## config.mk

```make
export PLATFORM = ihp-sg13g2
export DESIGN_NAME = shift_channel_arbiter
export DESIGN_NICKNAME = d
export VERILOG_FILES = /design/src/rtl/shift_ctrl_pkg.sv /design/src/rtl/rr_arbiter.sv /design/src/rtl/shift_channel_arbiter.sv
export SDC_FILE = /design/constraint.sdc
export NUM_CORES = 1
export LEC_CHECK = 0
export ABC_AREA = 1
export BUFFER_PORTS_ARGS = -buffer_cell sg13g2_buf_4
export CAP_MARGIN = 20
export CORE_ASPECT_RATIO = 0.8
export CORE_MARGIN = 22
export CORE_UTILIZATION = 47
export DETAILED_ROUTE_END_ITERATION = 8
export GPL_ROUTABILITY_DRIVEN = 0
export GPL_TIMING_DRIVEN = 0
export HOLD_SLACK_MARGIN = 0.03
export PLACE_DENSITY_LB_ADDON = 0.12
export SLEW_MARGIN = 30
export SYNTH_ARGS = -nofsm -noshare
export SYNTH_HDL_FRONTEND = slang
export SYNTH_SLANG_ARGS = --single-unit
```

## constraint.sdc

```tcl
create_clock -name Clk_In -period 1.4 [get_ports Clk_In]
set_input_delay 0.42 -clock Clk_In [delete_from_list [all_inputs] [get_ports Clk_In]]
set_output_delay 0.42 -clock Clk_In [all_outputs]
set_load 0.005 [all_outputs]
```

## src/rtl/shift_ctrl_pkg.sv

```systemverilog
// Purpose : shared types and constants for the shift channel arbiter.
// Contents: FSM state encoding, default requester/frame sizes and the
//           helper that sizes the bit counter.
package shift_ctrl_pkg;

  typedef enum logic [1:0] {
    ST_IDLE  = 2'd0,
    ST_SHIFT = 2'd1,
    ST_GAP   = 2'd2
  } state_e;

  localparam int DEF_NUM_REQ    = 4;
  localparam int DEF_DATA_WIDTH = 8;

  // Bit counter width; never below one bit so the vector stays legal.
  function automatic int cnt_width(input int width);
    return (width <= 2) ? 1 : $clog2(width);
  endfunction

endpackage

```

## src/rtl/rr_arbiter.sv

```systemverilog
// Purpose : combinational round-robin select. The search starts at ptr_i
//           and wraps modulo NUM_REQ; the first asserted request wins.
// Ports   : req_i        request vector
//           ptr_i        priority pointer (highest priority index)
//           grant_oh_o   one-hot winner (all zero when nothing requests)
//           grant_idx_o  winner index
//           valid_o      at least one request present
module rr_arbiter #(
  parameter int NUM_REQ = 4,
  parameter int IW      = $clog2(NUM_REQ)
) (
  input  logic [NUM_REQ-1:0] req_i,
  input  logic [IW-1:0]      ptr_i,
  output logic [NUM_REQ-1:0] grant_oh_o,
  output logic [IW-1:0]      grant_idx_o,
  output logic               valid_o
);

  always_comb begin
    int idx;
    idx         = 0;
    grant_oh_o  = '0;
    grant_idx_o = '0;
    valid_o     = 1'b0;
    for (int k = 0; k < NUM_REQ; k++) begin
      idx = int'(ptr_i) + k;
      if (idx >= NUM_REQ) idx = idx - NUM_REQ;
      // Only the first hit after the pointer is kept.
      if (!valid_o && req_i[idx]) begin
        valid_o         = 1'b1;
        grant_idx_o     = IW'(idx);
        grant_oh_o[idx] = 1'b1;
      end
    end
  end

endmodule

```

## src/rtl/shift_channel_arbiter.sv

```systemverilog
// Purpose : shares one serial shift channel among NUM_REQ parallel
//           requesters. In IDLE the round-robin winner's word is loaded
//           into a right-shifting register and sent LSB first, one bit per
//           enabled clock, followed by a one-cycle GAP.
// Request contract: Req_In is a level sampled only in IDLE. Data_In of a
//           requesting lane must be stable until its grant; a request that
//           drops before being sampled is simply withdrawn. A request still
//           high when the FSM returns to IDLE competes again.
// Ports   : Clk_In, Reset_In (async active-low)
//           Req_In / Data_In       requester levels and packed lane data
//           Shift_En_In            advance enable during SHIFT
//           Grant_Out              one-cycle one-hot capture pulse
//           Owner_Out              current/last granted index
//           Serial_Data_Out        current bit, 0 outside SHIFT
//           Frame_Valid_Out        high in SHIFT
//           Busy_Out               high in SHIFT and GAP
//           Done_Out               one-cycle pulse in the GAP cycle
//           Dbg_State_Out          FSM state for observation
// All outputs come straight from registers.
module shift_channel_arbiter
  import shift_ctrl_pkg::*;
#(
  parameter int NUM_REQ    = DEF_NUM_REQ,
  parameter int DATA_WIDTH = DEF_DATA_WIDTH
) (
  input  logic                          Clk_In,
  input  logic                          Reset_In,
  input  logic [NUM_REQ-1:0]            Req_In,
  input  logic [NUM_REQ*DATA_WIDTH-1:0] Data_In,
  input  logic                          Shift_En_In,
  output logic [NUM_REQ-1:0]            Grant_Out,
  output logic [$clog2(NUM_REQ)-1:0]    Owner_Out,
  output logic                          Serial_Data_Out,
  output logic                          Frame_Valid_Out,
  output logic                          Busy_Out,
  output logic                          Done_Out,
  output state_e                        Dbg_State_Out
);

  localparam int IW = $clog2(NUM_REQ);
  localparam int CW = cnt_width(DATA_WIDTH);
  localparam logic [CW-1:0] LAST_BIT = CW'(DATA_WIDTH - 1);

  state_e                  state_q, state_d;
  logic [IW-1:0]           ptr_q, ptr_d;
  logic [IW-1:0]           owner_q, owner_d;
  logic [DATA_WIDTH-1:0]   shreg_q, shreg_d;
  logic [CW-1:0]           cnt_q, cnt_d;
  logic [NUM_REQ-1:0]      grant_q, grant_d;
  logic                    serial_q, serial_d;
  logic                    valid_q, valid_d;
  logic                    busy_q, busy_d;
  logic                    done_q, done_d;

  logic [NUM_REQ-1:0]      win_oh;
  logic [IW-1:0]           win_idx;
  logic                    win_valid;

  rr_arbiter #(
    .NUM_REQ (NUM_REQ),
    .IW      (IW)
  ) u_rr (
    .req_i       (Req_In),
    .ptr_i       (ptr_q),
    .grant_oh_o  (win_oh),
    .grant_idx_o (win_idx),
    .valid_o     (win_valid)
  );

  always_comb begin
    state_d = state_q;
    ptr_d   = ptr_q;
    owner_d = owner_q;
    shreg_d = shreg_q;
    cnt_d   = cnt_q;
    grant_d = '0;
    done_d  = 1'b0;

    unique case (state_q)
      ST_IDLE: begin
        if (win_valid) begin
          state_d = ST_SHIFT;
          shreg_d = Data_In[int'(win_idx)*DATA_WIDTH +: DATA_WIDTH];
          cnt_d   = '0;
          owner_d = win_idx;
          // Pointer moves past the winner so a persistent requester yields.
          ptr_d   = (win_idx == IW'(NUM_REQ - 1)) ? '0 : win_idx + 1'b1;
          grant_d = win_oh;
        end
      end
      ST_SHIFT: begin
        if (Shift_En_In) begin
          shreg_d = shreg_q >> 1;
          if (cnt_q == LAST_BIT) begin
            state_d = ST_GAP;
            done_d  = 1'b1;
          end else begin
            cnt_d = cnt_q + 1'b1;
          end
        end
      end
      ST_GAP: begin
        state_d = ST_IDLE;
      end
      default: begin
        state_d = ST_IDLE;
      end
    endcase

    // Registered outputs are derived from next state so they line up with
    // the cycle they describe.
    serial_d = (state_d == ST_SHIFT) ? shreg_d[0] : 1'b0;
    valid_d  = (state_d == ST_SHIFT);
    busy_d   = (state_d != ST_IDLE);
  end

  always_ff @(posedge Clk_In or negedge Reset_In) begin
    if (!Reset_In) begin
      state_q  <= ST_IDLE;
      ptr_q    <= '0;
      owner_q  <= '0;
      shreg_q  <= '0;
      cnt_q    <= '0;
      grant_q  <= '0;
      serial_q <= 1'b0;
      valid_q  <= 1'b0;
      busy_q   <= 1'b0;
      done_q   <= 1'b0;
    end else begin
      state_q  <= state_d;
      ptr_q    <= ptr_d;
      owner_q  <= owner_d;
      shreg_q  <= shreg_d;
      cnt_q    <= cnt_d;
      grant_q  <= grant_d;
      serial_q <= serial_d;
      valid_q  <= valid_d;
      busy_q   <= busy_d;
      done_q   <= done_d;
    end
  end

  assign Grant_Out       = grant_q;
  assign Owner_Out       = owner_q;
  assign Serial_Data_Out = serial_q;
  assign Frame_Valid_Out = valid_q;
  assign Busy_Out        = busy_q;
  assign Done_Out        = done_q;
  assign Dbg_State_Out   = state_q;

endmodule

```

# [Word level (Yosys, flattened, before mapping)]
# Index checks and enable logic that the tools add are counted.
# W data, S select, Z words.
[totals] ff_bits=25 inputBits=39 out_inout_bits=12 elab_cells=113
[op_classes] n_addsub=9 magnitude_cmp=12 eq_ne=7 shift=1 mux=54 bitwise_logic=3 n_reduce_logical=16
[op_table] op="$ge A32 B1 Y1 const B" n=4
[op_table] op="$lt A32 B4 Y1 const B" n=4
[op_table] op="$mux W32" n=4
[op_table] op="$ge A32 B4 Y1 const B" n=3
[op_table] op="$sub A32 B4 Y32 const B" n=3
[op_table] op="$shiftx A32 B6 Y8" n=1
[op_table] op="$mux W4" n=6
[op_table] op="$mux W1" n=20
[op_table] op="$mux W2" n=8
[op_table] op="$mux W8" n=2
[op_table] op="$pmux W8 S2" n=1
[op_table] op="$or A4 B4 Y4" n=3
[op_table] op="$mux W3" n=3
[op_table] op="$bmux W1 S2" n=4
[op_table] op="$demux W1 S2" n=4
[op_table] op="$logic_and A1 B1 Y1" n=7
[op_table] op="$add A2 B2 Y3 const B" n=2
[op_table] op="$pmux W3 S2" n=1
[op_table] op="$eq A2 B1 Y1 const B" n=2
[op_table] op="$ne A2 B2 Y1 const B" n=2
[op_table] op="$pmux W2 S2" n=1
[op_table] op="$reduce_and A4 Y1" n=1
[op_table] op="$reduce_bool A2 Y1" n=2
[op_table] op="$sub A2 B3 Y4 const B" n=1
[op_table] op="other kinds (11)" n=13

# [Depth between registers and ports, before layout]
# Gate-level depths: netlist of the first run.
[logic_depth] word_depth=19 mapped_depth=15 depth_no_buf=14

# [Cells and area by module]
# Synthesis of the first run repeated with hierarchy kept, for this count alone.
[hier_totals] cells_unflattened=246 area_unflattened_um2=3022.8
[modules_own_cells] module="shift_channel_arbiter" n_inst=1 cells_each=160 area_per_inst_um2=2306.1 seq_area_each_um2=1126.7
[modules_own_cells] module="rr_arbiter" n_inst=1 cells_each=86 area_per_inst_um2=716.7 seq_area_each_um2=0.0

# [Worst setup path after synthesis of the first run]
# Ideal clock, no wire load.
[synth_timing] path_kind="in2reg" start="input Req_In[1]" end="register shreg_q[3]" setup_time_ns=0.120 arrival_time_ns=1.330 t_required_ns=1.280 path_slack_ns=-0.051 stages=14 n_path_buf=2 cell_sequence="inv_1 -> nand2_1 -> nand2_1 -> nand2_1 -> nor2_1 -> nand2_2 -> nand3_1 -> buf_8 -> nand2_2 -> buf_8 -> nand2_1 -> nand3_1 -> nand3_1 -> nand2_1"
[synth_between] elab_chain_len=16 word_cells_on_any_way=31 classes_between="eq/ne (1); shift (1); mux (22); reduce/logical (7)"
[synth_lines] element="from (decl)" line="shift_channel_arbiter.sv:28" text="input logic [NUM_REQ-1:0] Req_In,"
[synth_lines] element="$bmux W1 S2" line="rr_arbiter.sv:29" text="if (!valid_o && req_i[idx]) begin"
[synth_lines] element="$mux W1 (implied by the code) (2 in a row)" line="rr_arbiter.sv:29"
[synth_lines] element="$mux W1" line="rr_arbiter.sv:29"
[synth_lines] element="$logic_not A1 Y1" line="rr_arbiter.sv:29"
[synth_lines] element="$logic_and A1 B1 Y1" line="rr_arbiter.sv:29"
[synth_lines] element="$mux W1" line="rr_arbiter.sv:29"
[synth_lines] element="$logic_not A1 Y1" line="rr_arbiter.sv:29"
[synth_lines] element="$logic_and A1 B1 Y1" line="rr_arbiter.sv:29"
[synth_lines] element="$mux W1" line="rr_arbiter.sv:29"
[synth_lines] element="$logic_not A1 Y1" line="rr_arbiter.sv:29"
[synth_lines] element="$logic_and A1 B1 Y1" line="rr_arbiter.sv:29"
[synth_lines] element="$mux W2" line="rr_arbiter.sv:29"
[synth_lines] element="$shiftx A32 B6 Y8" line="shift_channel_arbiter.sv:83" text="shreg_d = Data_In[int'(win_idx)*DATA_WIDTH +: DATA_WIDTH];"
[synth_lines] element="$mux W8" line="shift_channel_arbiter.sv:81" text="if (win_valid) begin"
[synth_lines] element="$pmux W8 S2" line="shift_channel_arbiter.sv:79" text="unique case (state_q)"
[synth_lines] element="to (signal assigned)" line="shift_channel_arbiter.sv:133" text="shreg_q <= shreg_d;"
[synth_lines] element="to (decl)" line="shift_channel_arbiter.sv:47" text="logic [DATA_WIDTH-1:0] shreg_q, shreg_d;"
# Parallel ways exist; a longest one is shown, timed or not. The select of a mux whose other input is x is not followed.
# A chain may end at the register's enable or synchronous reset.

# [Worst setup path in the final report of the first run]
[layout_timing] start="register ptr_q[0]" end="register shreg_q[2]"
[layout_between] elab_chain_len=18 word_cells_on_any_way=46 classes_between="add/sub (7); order compare (4); eq/ne (1); shift (1); mux (26); reduce/logical (7)"
[layout_lines] element="from (decl)" line="shift_channel_arbiter.sv:45" text="logic [IW-1:0] ptr_q, ptr_d;"
[layout_lines] element="from (signal assigned)" line="shift_channel_arbiter.sv:131" text="ptr_q <= ptr_d;"
[layout_lines] element="branches (longest 18 deep; another with $sub A32 B4 Y32)"
# Parallel ways; which one is timed is not known. The select of a mux whose other input is x is not followed.

==> results.yml, run 1 <==
critical_path:
  critPathTopFamily: "simple AND/OR/NAND/NOR gates"
  critPathKind: "register to register"
  reg2reg_depth: 13
  cp.required_ps: 1470
  crit_path_end: "shreg_q[2]"
  arrival_ps: 1600
  critPathMaxFanout: 7
  path_cells: "buf_8 > xnor2_1 > nand2_2 > nand3_1 > nand3_1 > buf_8 > nand2_2 > buf_8 > buf_1 > nand2_1 > nand3_1 > nand3_1 > nand2_1"
  path_depth: 13
  critPathMaxStageDelay_ps: 230
  endpoint_kind: "register"
  crit_buf_inv: 4
  reg2reg_slack_ps: -130
  crit_slowest_cell: "dfrbpq_2"
  rr_startpoint: "ptr_q[0]"
  startpoint_type: "register"
  r2r_end: "shreg_q[2]"
  cp_common_cell: "nand3_1"
  cp-startpoint: "ptr_q[0]"
cts:
  numCtsBuffers: 5
  clk_path_buf_depth: 2
  cts-htree-levels: 2
  cts.clk_slew.worst_paths_ps: 40
  clk_latency_ps: 190
  cts_tree: "done"
  clock_sinks: 23
  hold_buffers: 0
  root_buffer: "buf_4"
detailed_routing:
  drt_iter0_drc: 112
  vias: 1829
  via_per_inst: 5.53
  ant_nets: 0
  avgRoutedWirePerCell_um: 22.3
  drt-pass1-iter-count: 7
  drt-total-wl_um: 7390
  drc: 0
floorplanning:
  dieWidth_um: 131
  rows: 18
  die_area_mm2: 0.0149
  dieHeight_um: 114
  tap_cells: 0
  ios: 51
  initial_utilization: 0.484
  core_region_area_mm2: 0.00591
timing:
  hold_viol: 0
  rsz0062_at_grt: "true"
  final-setup-viol-count: 10
  min_period_over_period: 1.09
  fin_ws_ps: -128
  setup_tns_ps: -837
  slew_headroom: 0.881
  worst_pin_slew_ps: 300
  clock_skew_ps: 5.27
  min_period_ps: 1530
  finalMaxSlewViolations: 0
  drv_fanout: 0
  max_freq_mhz: 654
layout:
  fillers: 289
  multi_input_area_mm2: 0.00155
  syn_to_final_growth_pct: 51.7
  drive_gt1_frac: 0.350
  layout.nets: 371
  seq_area_mm2: 0.00113
  fin_area_mm2: 0.00434
  n_antenna_cell: 0
  utilization: 0.735
synthesis:
  synthDistinctLibCells: 26
  seq_area_frac_synth: 0.394
  yosysMostFrequentCell: "nand2_1"
  yosysTopAreaCell: "dfrbpq_1"
  syn-cell-area_mm2: 0.00286
  synth_top_area_frac: 0.394
  synthTopCellsByArea: "dfrbpq_1 39%, nand3_1 16%, nand2_1 14%"
  yosysWarnings: 1
  ys_ff_latch: 23
  ys.flop_type: "dfrbpq_1"
  syn_inst: 225
  syn_nets: 264
  synth_common_cells: "55 x nand2_1, 50 x nand3_1, 23 x dfrbpq_1, 23 x inv_1, 21 x nor2_1"
  post_synth.cell_area_avg_um2: 12.7
worst_hold_path:
  min_from: "shreg_q[7]"
  hp-class: "register to register"
power:
  total_power_w: 0.00456
  clkPwrFrac: 0.058
  peakVddDrop_uv: 7490
  power_density_mw_per_mm2: 1050
  p_switching_w: 0.00166
  netSwitchingFraction: 0.365
  pwr-share-seq: 0.298
  comb_power_share: 0.644
  intPower_w: 0.00290
  p_leak_nw: 133
status:
  status: "finished, violations left"
  violations: "setup timing"
job:
  cap_violations: 0
global_routing:
  grt_pass1_vias: 1897
  grt_max_degree: 9
  grt_usage: 0.0696
  grt_pass1_wl_um: 11800
  grt-ovfl-total: 0
  grt_antenna_before_repair: 0
placed_design:
  dp_hpwl_um: 5490
  place_area_mm2: 0.00374
  numPortBuffers: 50
  place_ws_ps: -761
flip-flops by register name, summed over array words and instances (netlist names):
name,flops
ptr_q,2
Frame_Valid_Out,1
Grant_Out,4
Owner_Out,2
cnt_q,3
shreg_q,8
Busy_Out,1
Serial_Data_Out,1
Done_Out,1
final cells by class:
cell class / count / area share
clock inverters: 1 / 0.00125
repair buffers: 102 / 0.300
inverters: 25 / 0.0338
flip-flops and latches: 23 / 0.260
plain buffers: 8 / 0.0322
clock buffers: 5 / 0.0167
multi-input cells: 167 / 0.356
how the worst min path moves through the flow:
stage	endpoint	slack, ps	cells after the start
6_report	shreg_q[7]	300	2
5_1_grt	shreg_q[7]	320	2
4_1_cts	shreg_q[7]	300	2
3_5_place_dp	shreg_q[7]	290	2
3_3_place_gp	shreg_q[7]	290	2
2_1_floorplan	shreg_q[7]	270	2
repair_timing:
action	in CTS	in global routing
pin swaps	17	15
gates resized for setup	41	17
setup buffers	26	14
endpoints found under the setup margin	21	20
metrics by stage:
| step | std cells | hold slack [ps] |
|---|---|---|
| after floorplan | 225 | 273 |
| after global placement | 275 | 287 |
| after detailed placement | 290 | 287 |
| after CTS | 320 | 301 |
| after global routing | 331 | 319 |
| final | 331 | 299 |
placed cells by master (no fill, tap or decap):
master / instances
buf_1: 38
inv_4: 1
nor2_1: 14
a22oi_1: 9
inv_1: 22
a221oi_1: 2
nand4_1: 1
nand2b_1: 2
nor3_1: 3
buf_2: 8
nor2b_1: 1
and2_1: 1
nor2b_2: 1
inv_2: 3
buf_8: 8
dfrbpq_2: 2
nor3_2: 2
nand2_2: 21
nor2_2: 9
xnor2_1: 1
buf_16: 3
buf_4: 58
nand2_1: 37
o21ai_1: 6
xor2_1: 1
a21o_1: 3
nand3_1: 50
a21oi_1: 3
dfrbpq_1: 21
per-layer routing:
metal   up-vias  wire length, um  track usage
Metal2      810             3770        0.170
Metal5        -                0            0
Metal3       45             3440        0.116
Metal4        0              179            0
Metal1      974                -            -
worst reg2reg max path: stages (launching register included):
cell and delay, ps:
dfrbpq_2 230, buf_8 100, xnor2_1 160, nand2_2 100, nand3_1 70, nand3_1 170
buf_8 130, nand2_2 50, buf_8 80, buf_1 90, nand2_1 60, nand3_1 40
nand3_1 90, nand2_1 50
kinds of logic (layout without fill, tap and decap cells):
logic type	count (synthesis)	in the layout	share of synthesized area
DFF	23	23	0.394
and+or+nand+nor	142	142	0.408
xor gates and xnor gates	2	2	0.0101
buffers and inverters	35	141	0.102
AOI/OAI and AO/OA	23	23	0.0861
power by group through the flow:
stage          sequential (W)  combinational (W)  clock [W]
3_3_place_gp          0.00137            0.00190          0
5_1_grt               0.00138            0.00320   0.000296
4_1_cts               0.00136            0.00269   0.000271
6_report              0.00136            0.00293   0.000267
3_5_place_dp          0.00137            0.00200          0
2_1_floorplan         0.00134            0.00141          0
(Power assumes the default switching activity.)
==> run 2: changes to the inputs <==
--- a/config.mk
+++ b/config.mk
@@ -5,7 +5,6 @@
 export SDC_FILE = /design/constraint.sdc
 export NUM_CORES = 1
 export LEC_CHECK = 0
-export ABC_AREA = 1
 export BUFFER_PORTS_ARGS = -buffer_cell sg13g2_buf_4
 export CAP_MARGIN = 20
 export CORE_ASPECT_RATIO = 0.8
==> constraint.sdc (replaced) <==
create_clock -name Clk_In -period 1.7 [get_ports Clk_In]
set_input_delay 0.51 -clock Clk_In [delete_from_list [all_inputs] [get_ports Clk_In]]
set_output_delay 0.51 -clock Clk_In [all_outputs]
set_load 0.005 [all_outputs]
==> run 2 against run 1 <==
Against the previous run: the flow now finishes without violations; clock power shrank 15%; worst setup slack improved by 220 ps; total power is 51% lower; flip-flop and latch count is the same; first-iteration DRC count is 17% higher; critical path type unchanged; largest cell class unchanged; fmax fell by 4.9%.
==> results.yml, run 2 <==
layout:
  syn_to_final_growth_pct: 36.9
  final_common_cell: "buf_4"
  final_cell_mix: "61 x buf_4, 23 x dfrbpq_1, 19 x a21o_1, 19 x buf_1, 18 x nand4_1"
  n_antenna_cell: 0
  largest_reg_flops: 8
  top_register: "shreg_q"
  layout.nets: 278
  drive_gt1_frac: 0.286
global_routing:
  metal4_usage: 0
  grt_max_degree: 9
  grt_antenna_before_repair: 0
  gr-usage-metal3: 0.101
  busiest_layer: "Metal2"
  grt_usage: 0.0671
  use_metal2: 0.176
  grt-ovfl-total: 0
  grt_pass1_wl_um: 10400
  grt_pass1_vias: 1565
timing:
  worst_pin_slew_ps: 320
  hold_viol: 0
  drv_fanout: 0
  finalMaxSlewViolations: 0
  slew_headroom: 0.872
  final-setup-viol-count: 0
  clock_skew_ps: 6.69
  setup_tns_ps: 0
  min_period_ps: 1610
  min_period_over_period: 0.945
  max_freq_mhz: 623
  rsz0062_at_grt: "false"
synthesis:
  synthDistinctLibCells: 25
  synth_common_cells: "23 x dfrbpq_1, 19 x a21o_1, 18 x nand4_1"
  yosysWarnings: 1
  yosysMostFrequentCell: "dfrbpq_1"
  syn_nets: 206
  syn_inst: 167
  syn-cell-area_mm2: 0.00258
  synth_top_area_frac: 0.437
  yosysTopAreaCell: "dfrbpq_1"
  ys_ff_latch: 23
  ys.flop_type: "dfrbpq_1"
  synthTopCellsByArea: "dfrbpq_1 44%, a21o_1 9.4%, nand4_1 7.6%"
  post_synth.cell_area_avg_um2: 15.4
  seq_area_frac_synth: 0.437
cts:
  clk_latency_ps: 190
  cts-htree-levels: 2
  cts_setup_buffers: 0
  cts_tree: "done"
  root_buffer: "buf_4"
  hold_buffers: 0
  cts.clk_slew.worst_paths_ps: 50
  numCtsBuffers: 5
  clock_sinks: 23
  clk_path_buf_depth: 2
detailed_routing:
  drt-pass1-iter-count: 4
  vias: 1474
  via_per_inst: 6.19
  avgRoutedWirePerCell_um: 27.7
  ant_nets: 0
  drc: 0
  drt-total-wl_um: 6600
  drt_iter0_drc: 131
power:
  p_switching_w: 0.000631
  power_density_mw_per_mm2: 630
  comb_power_share: 0.410
  p_leak_nw: 135
  intPower_w: 0.00159
  peakVddDrop_uv: 4690
  pwr-share-seq: 0.488
  total_power_w: 0.00222
  netSwitchingFraction: 0.284
  clkPwrFrac: 0.102
floorplanning:
  dieWidth_um: 127
  dieHeight_um: 110
  rows: 17
  initial_utilization: 0.486
  die_area_mm2: 0.0140
  ios: 51
  core_region_area_mm2: 0.00531
  tap_cells: 0
status:
  status: "complete, no violations"
placed_design:
  numPortBuffers: 50
  dp_hpwl_um: 5420
critical_path:
  critPathTopFamily: "buffers and inverters"
  cp.required_ps: 1780
  critPathMaxStageDelay_ps: 230
  reg2reg_slack_ps: 90
  r2r_end: "shreg_q[7]"
  critPathKind: "register to register"
  endpoint_kind: "register"
  path_depth: 11
  rr_startpoint: "ptr_q[1]"
  cp_common_cell: "buf_4"
  critPathMaxFanout: 8
  reg2reg_depth: 11
  arrival_ps: 1690
  crit_buf_inv: 6
  crit_slowest_cell: "mux4_1"
  startpoint_type: "register"
  path_cells: "buf_8 > buf_4 > mux2_1 > a22oi_1 > buf_4 > buf_4 > and2_1 > buf_8 > buf_4 > mux4_1 > a21o_1"
worst_hold_path:
  worstHoldEndpoint: "Owner_Out[1]"
  hp-class: "register to register"
  hold_depth: 1
  min_from: "Owner_Out[1]"
job:
  cap_violations: 0
==> run 2: layout make-up <==
cell class	count	area (um^2)
inverters	16	87.1
clock inverters	1	5.44
multi-input cells	114	1220
fillers	273	1770
repair buffers	65	864
plain buffers	14	152
clock buffers	5	72.6
flip-flops and latches	23	1130
==> run 2: worst max-delay path by stage <==
stage / from / to / slack, ps
global route: ptr_q[1] / shreg_q[7] / 20
floorplan: Req_In[0] / shreg_q[7] / 260
global placement: Req_In[2] / shreg_q[1] / 70
finish: ptr_q[1] / shreg_q[7] / 90
detailed placement: Req_In[0] / shreg_q[7] / -300
CTS: ptr_q[1] / shreg_q[7] / 10
==> run 2: layer usage <==
metal   wire length [um]  vias up  share of wire
Metal2              3370      659           0.51
Metal4               270        0          0.041
Metal5                 0        -              0
Metal3              2960       46           0.45
Metal1                 -      769              -
==> run 2: cells by family after synthesis <==
group | count (synthesis) | share of synthesized area
simple gates | 66 | 0.245
mux | 3 | 0.0288
flops | 23 | 0.437
buf+inv | 30 | 0.0928
compound gates | 45 | 0.197
==> run 2: power by group through the flow <==
stage	Clock (W)	Combinational, W	Sequential (W)
floorplan	0	0.000544	0.00108
CTS	0.000234	0.000884	0.00108
detailed placement	0	0.000873	0.00109
finish	0.000227	0.000911	0.00109
global placement	0	0.000799	0.00109
global route	0.000253	0.00100	0.00110
==> run 2: worst reg2reg max path, delay by kind of cell (launching register included) <==
| kind | cells | stage delay (ps) |
|---|---|---|
| buffers and inverters | 6 | 590 |
| multiplexers | 2 | 400 |
| AO/OA/AOI/OAI | 2 | 220 |
| flip-flops | 1 | 190 |
| AND/OR/NAND/NOR | 1 | 110 |
==> run 2: metrics by stage <==
step                      utilization  hold WS [ps]  cells  area (um^2)  setup WS, ps
after floorplan                     -           288    167         2580           265
after global placement          0.623           306    217         3310          71.2
after detailed placement        0.644           304    232         3410          -300
after CTS                       0.659           324    238         3500          12.1
after global routing            0.666           338    238         3530          15.7
final                           0.666           319    238         3530          94.1
==> run 2: timing repair <==
item	4_1_cts	5_1_grt
endpoints found under the setup margin	9	9
pin swaps	0	2
endpoints found under the hold margin	0	0
resized for setup	3	8
==> run 3: changes to the inputs <==
--- a/config.mk
+++ b/config.mk
@@ -5,17 +5,17 @@
 export SDC_FILE = /design/constraint.sdc
 export NUM_CORES = 1
 export LEC_CHECK = 0
-export BUFFER_PORTS_ARGS = -buffer_cell sg13g2_buf_4
 export CAP_MARGIN = 20
 export CORE_ASPECT_RATIO = 0.8
 export CORE_MARGIN = 22
-export CORE_UTILIZATION = 47
+export CORE_UTILIZATION = 30
 export DETAILED_ROUTE_END_ITERATION = 8
+export DONT_BUFFER_PORTS = 1
 export GPL_ROUTABILITY_DRIVEN = 0
 export GPL_TIMING_DRIVEN = 0
 export HOLD_SLACK_MARGIN = 0.03
 export PLACE_DENSITY_LB_ADDON = 0.12
-export SLEW_MARGIN = 30
+export SLEW_MARGIN = 20
 export SYNTH_ARGS = -nofsm -noshare
 export SYNTH_HDL_FRONTEND = slang
 export SYNTH_SLANG_ARGS = --single-unit
==> run 3 against run 2 <==
Against the previous run: global-route usage decreased by 1.9 points; worst setup slack improved by 34 ps; flip-flop and latch count stayed put; critical endpoint unchanged; largest power group unchanged.
==> results.yml, run 3 (synthesized netlist as in run 2, its figures left out) <==
global_routing:
  grt_pass1_wl_um: 9800
  grt-ovfl-total: 0
  grt_pass1_vias: 1369
  grt_max_degree: 24
  grt_antenna_before_repair: 0
  grt_usage: 0.0482
floorplanning:
  die_area_mm2: 0.0187
  core_region_area_mm2: 0.00819
  rows: 21
  dieWidth_um: 148
  initial_utilization: 0.315
  ios: 51
  tap_cells: 0
  dieHeight_um: 127
timing:
  final-setup-viol-count: 0
  clock_skew_ps: 7.66
  rsz0062_at_grt: "false"
  fin_ws_ps: 128
  worst_pin_slew_ps: 342
  min_period_ps: 1570
  hold_viol: 0
  drv_fanout: 0
  finalMaxSlewViolations: 0
  hold_ws_ps: 316
  max_freq_mhz: 636
  slew_headroom: 0.863
  min_period_over_period: 0.925
cts:
  cts_tree: "done"
  clk_latency_ps: 200
  cts.clk_slew.worst_paths_ps: 40
  clock_sinks: 23
  cts-htree-levels: 2
  hold_buffers: 0
  clk_path_buf_depth: 2
  numCtsBuffers: 5
  root_buffer: "buf_4"
critical_path:
  cp.required_ps: 1780
  startpoint_type: "register"
  endpoint_kind: "register"
  critPathKind: "register to register"
  reg2reg_depth: 11
  critPathMaxFanout: 8
  arrival_ps: 1650
  crit_slowest_cell: "mux4_1"
  path_cells: "buf_8 > buf_4 > mux2_1 > a22oi_1 > buf_4 > buf_4 > and2_1 > buf_8 > buf_8 > mux4_1 > a21o_1"
  critPathMaxStageDelay_ps: 220
power:
  p_leak_nw: 345
  peakVddDrop_uv: 5390
  power_density_mw_per_mm2: 749
detailed_routing:
  drt-total-wl_um: 6510
  ant_nets: 0
  vias: 1294
  drc: 0
  drt_iter0_drc: 67
  avgRoutedWirePerCell_um: 35.0
  via_per_inst: 6.96
  drt-pass1-iter-count: 4
placed_design:
  numPortBuffers: 0
  dp_hpwl_um: 5260
  place_ws_ps: -236
layout:
  n_antenna_cell: 0
  largest_reg_flops: 8
  multi_input_area_mm2: 0.00123
  layout.nets: 226
  final_cell_mix: "23 x dfrbpq_1, 19 x a21o_1, 18 x nand4_1, 17 x inv_1, 17 x buf_1"
  syn_to_final_growth_pct: 8.65
  final_common_cell: "dfrbpq_1"
  drive_gt1_frac: 0.0968
  seq_area_mm2: 0.00113
  top_register: "shreg_q"
  fillers: 555
worst_hold_path:
  hold_depth: 2
  hp-class: "register to register"
status:
  status: "complete, no violations"
job:
  cap_violations: 0
[run 3: layer usage]
metal   up-vias  track usage  wire (um)
Metal5        -            0          0
Metal4        0            0        112
Metal3       30       0.0797       3080
Metal2      599        0.118       3330
Metal1      665            -          -
[run 3: worst paths after layout]
| path | slack (ps) | end | start |
|---|---|---|---|
| worst max-delay path | 130 | shreg_q[7] | ptr_q[1] |
| worst min-delay path | 320 | Done_Out | cnt_q[2] |
| worst max register to register | 130 | shreg_q[7] | ptr_q[1] |
| worst min register to register | 320 | Done_Out | cnt_q[2] |
| max in group asynchronous | 1260 | shreg_q[7] | Reset_In |
| min in group asynchronous | 410 | Serial_Data_Out | Reset_In |
[run 3: area by class of cell]
cell class | count | share of cell area
Multi-Input combinational cell | 114 | 0.439
Sequential cell | 23 | 0.402
Buffer | 14 | 0.0544
Timing Repair Buffer | 13 | 0.0453
Inverter | 16 | 0.0311
Clock buffer | 5 | 0.0259
Clock inverter | 1 | 0.00194
[run 3: metrics by stage]
step            util  TNS [ps]  instances  total power [W]  cell area, um^2
4_1_cts        0.337         0        185          0.00208             2760
5_1_grt        0.342         0        186          0.00223             2800
3_5_place_dp   0.326     -1090        179          0.00184             2670
2_1_floorplan      -         0        167          0.00162             2580
3_3_place_gp   0.315         0        167          0.00177             2580
6_report       0.342         0        186          0.00210             2800
[run 3: worst max-delay path: cells and delay by family, from the launching register on]
kind	cells	cell delay, ps
AO/OA/AOI/OAI	2	210
buffers and inverters	6	560
flip-flops	1	200
multiplexers	2	380
AND/OR/NAND/NOR	1	110
[run 3: where the power goes]
group	switching (W)	internal [W]	total [W]
registers	0.0000887	0.00101	0.00110
logic	0.000401	0.000367	0.000768
clock network	0.000124	0.000110	0.000235
total	0.000614	0.00149	0.00210
[run 3: repair_timing]
action	in CTS	in global routing
setup endpoints to repair	10	9
setup buffers	0	1
gates resized for setup	5	6
pin swaps	0	1
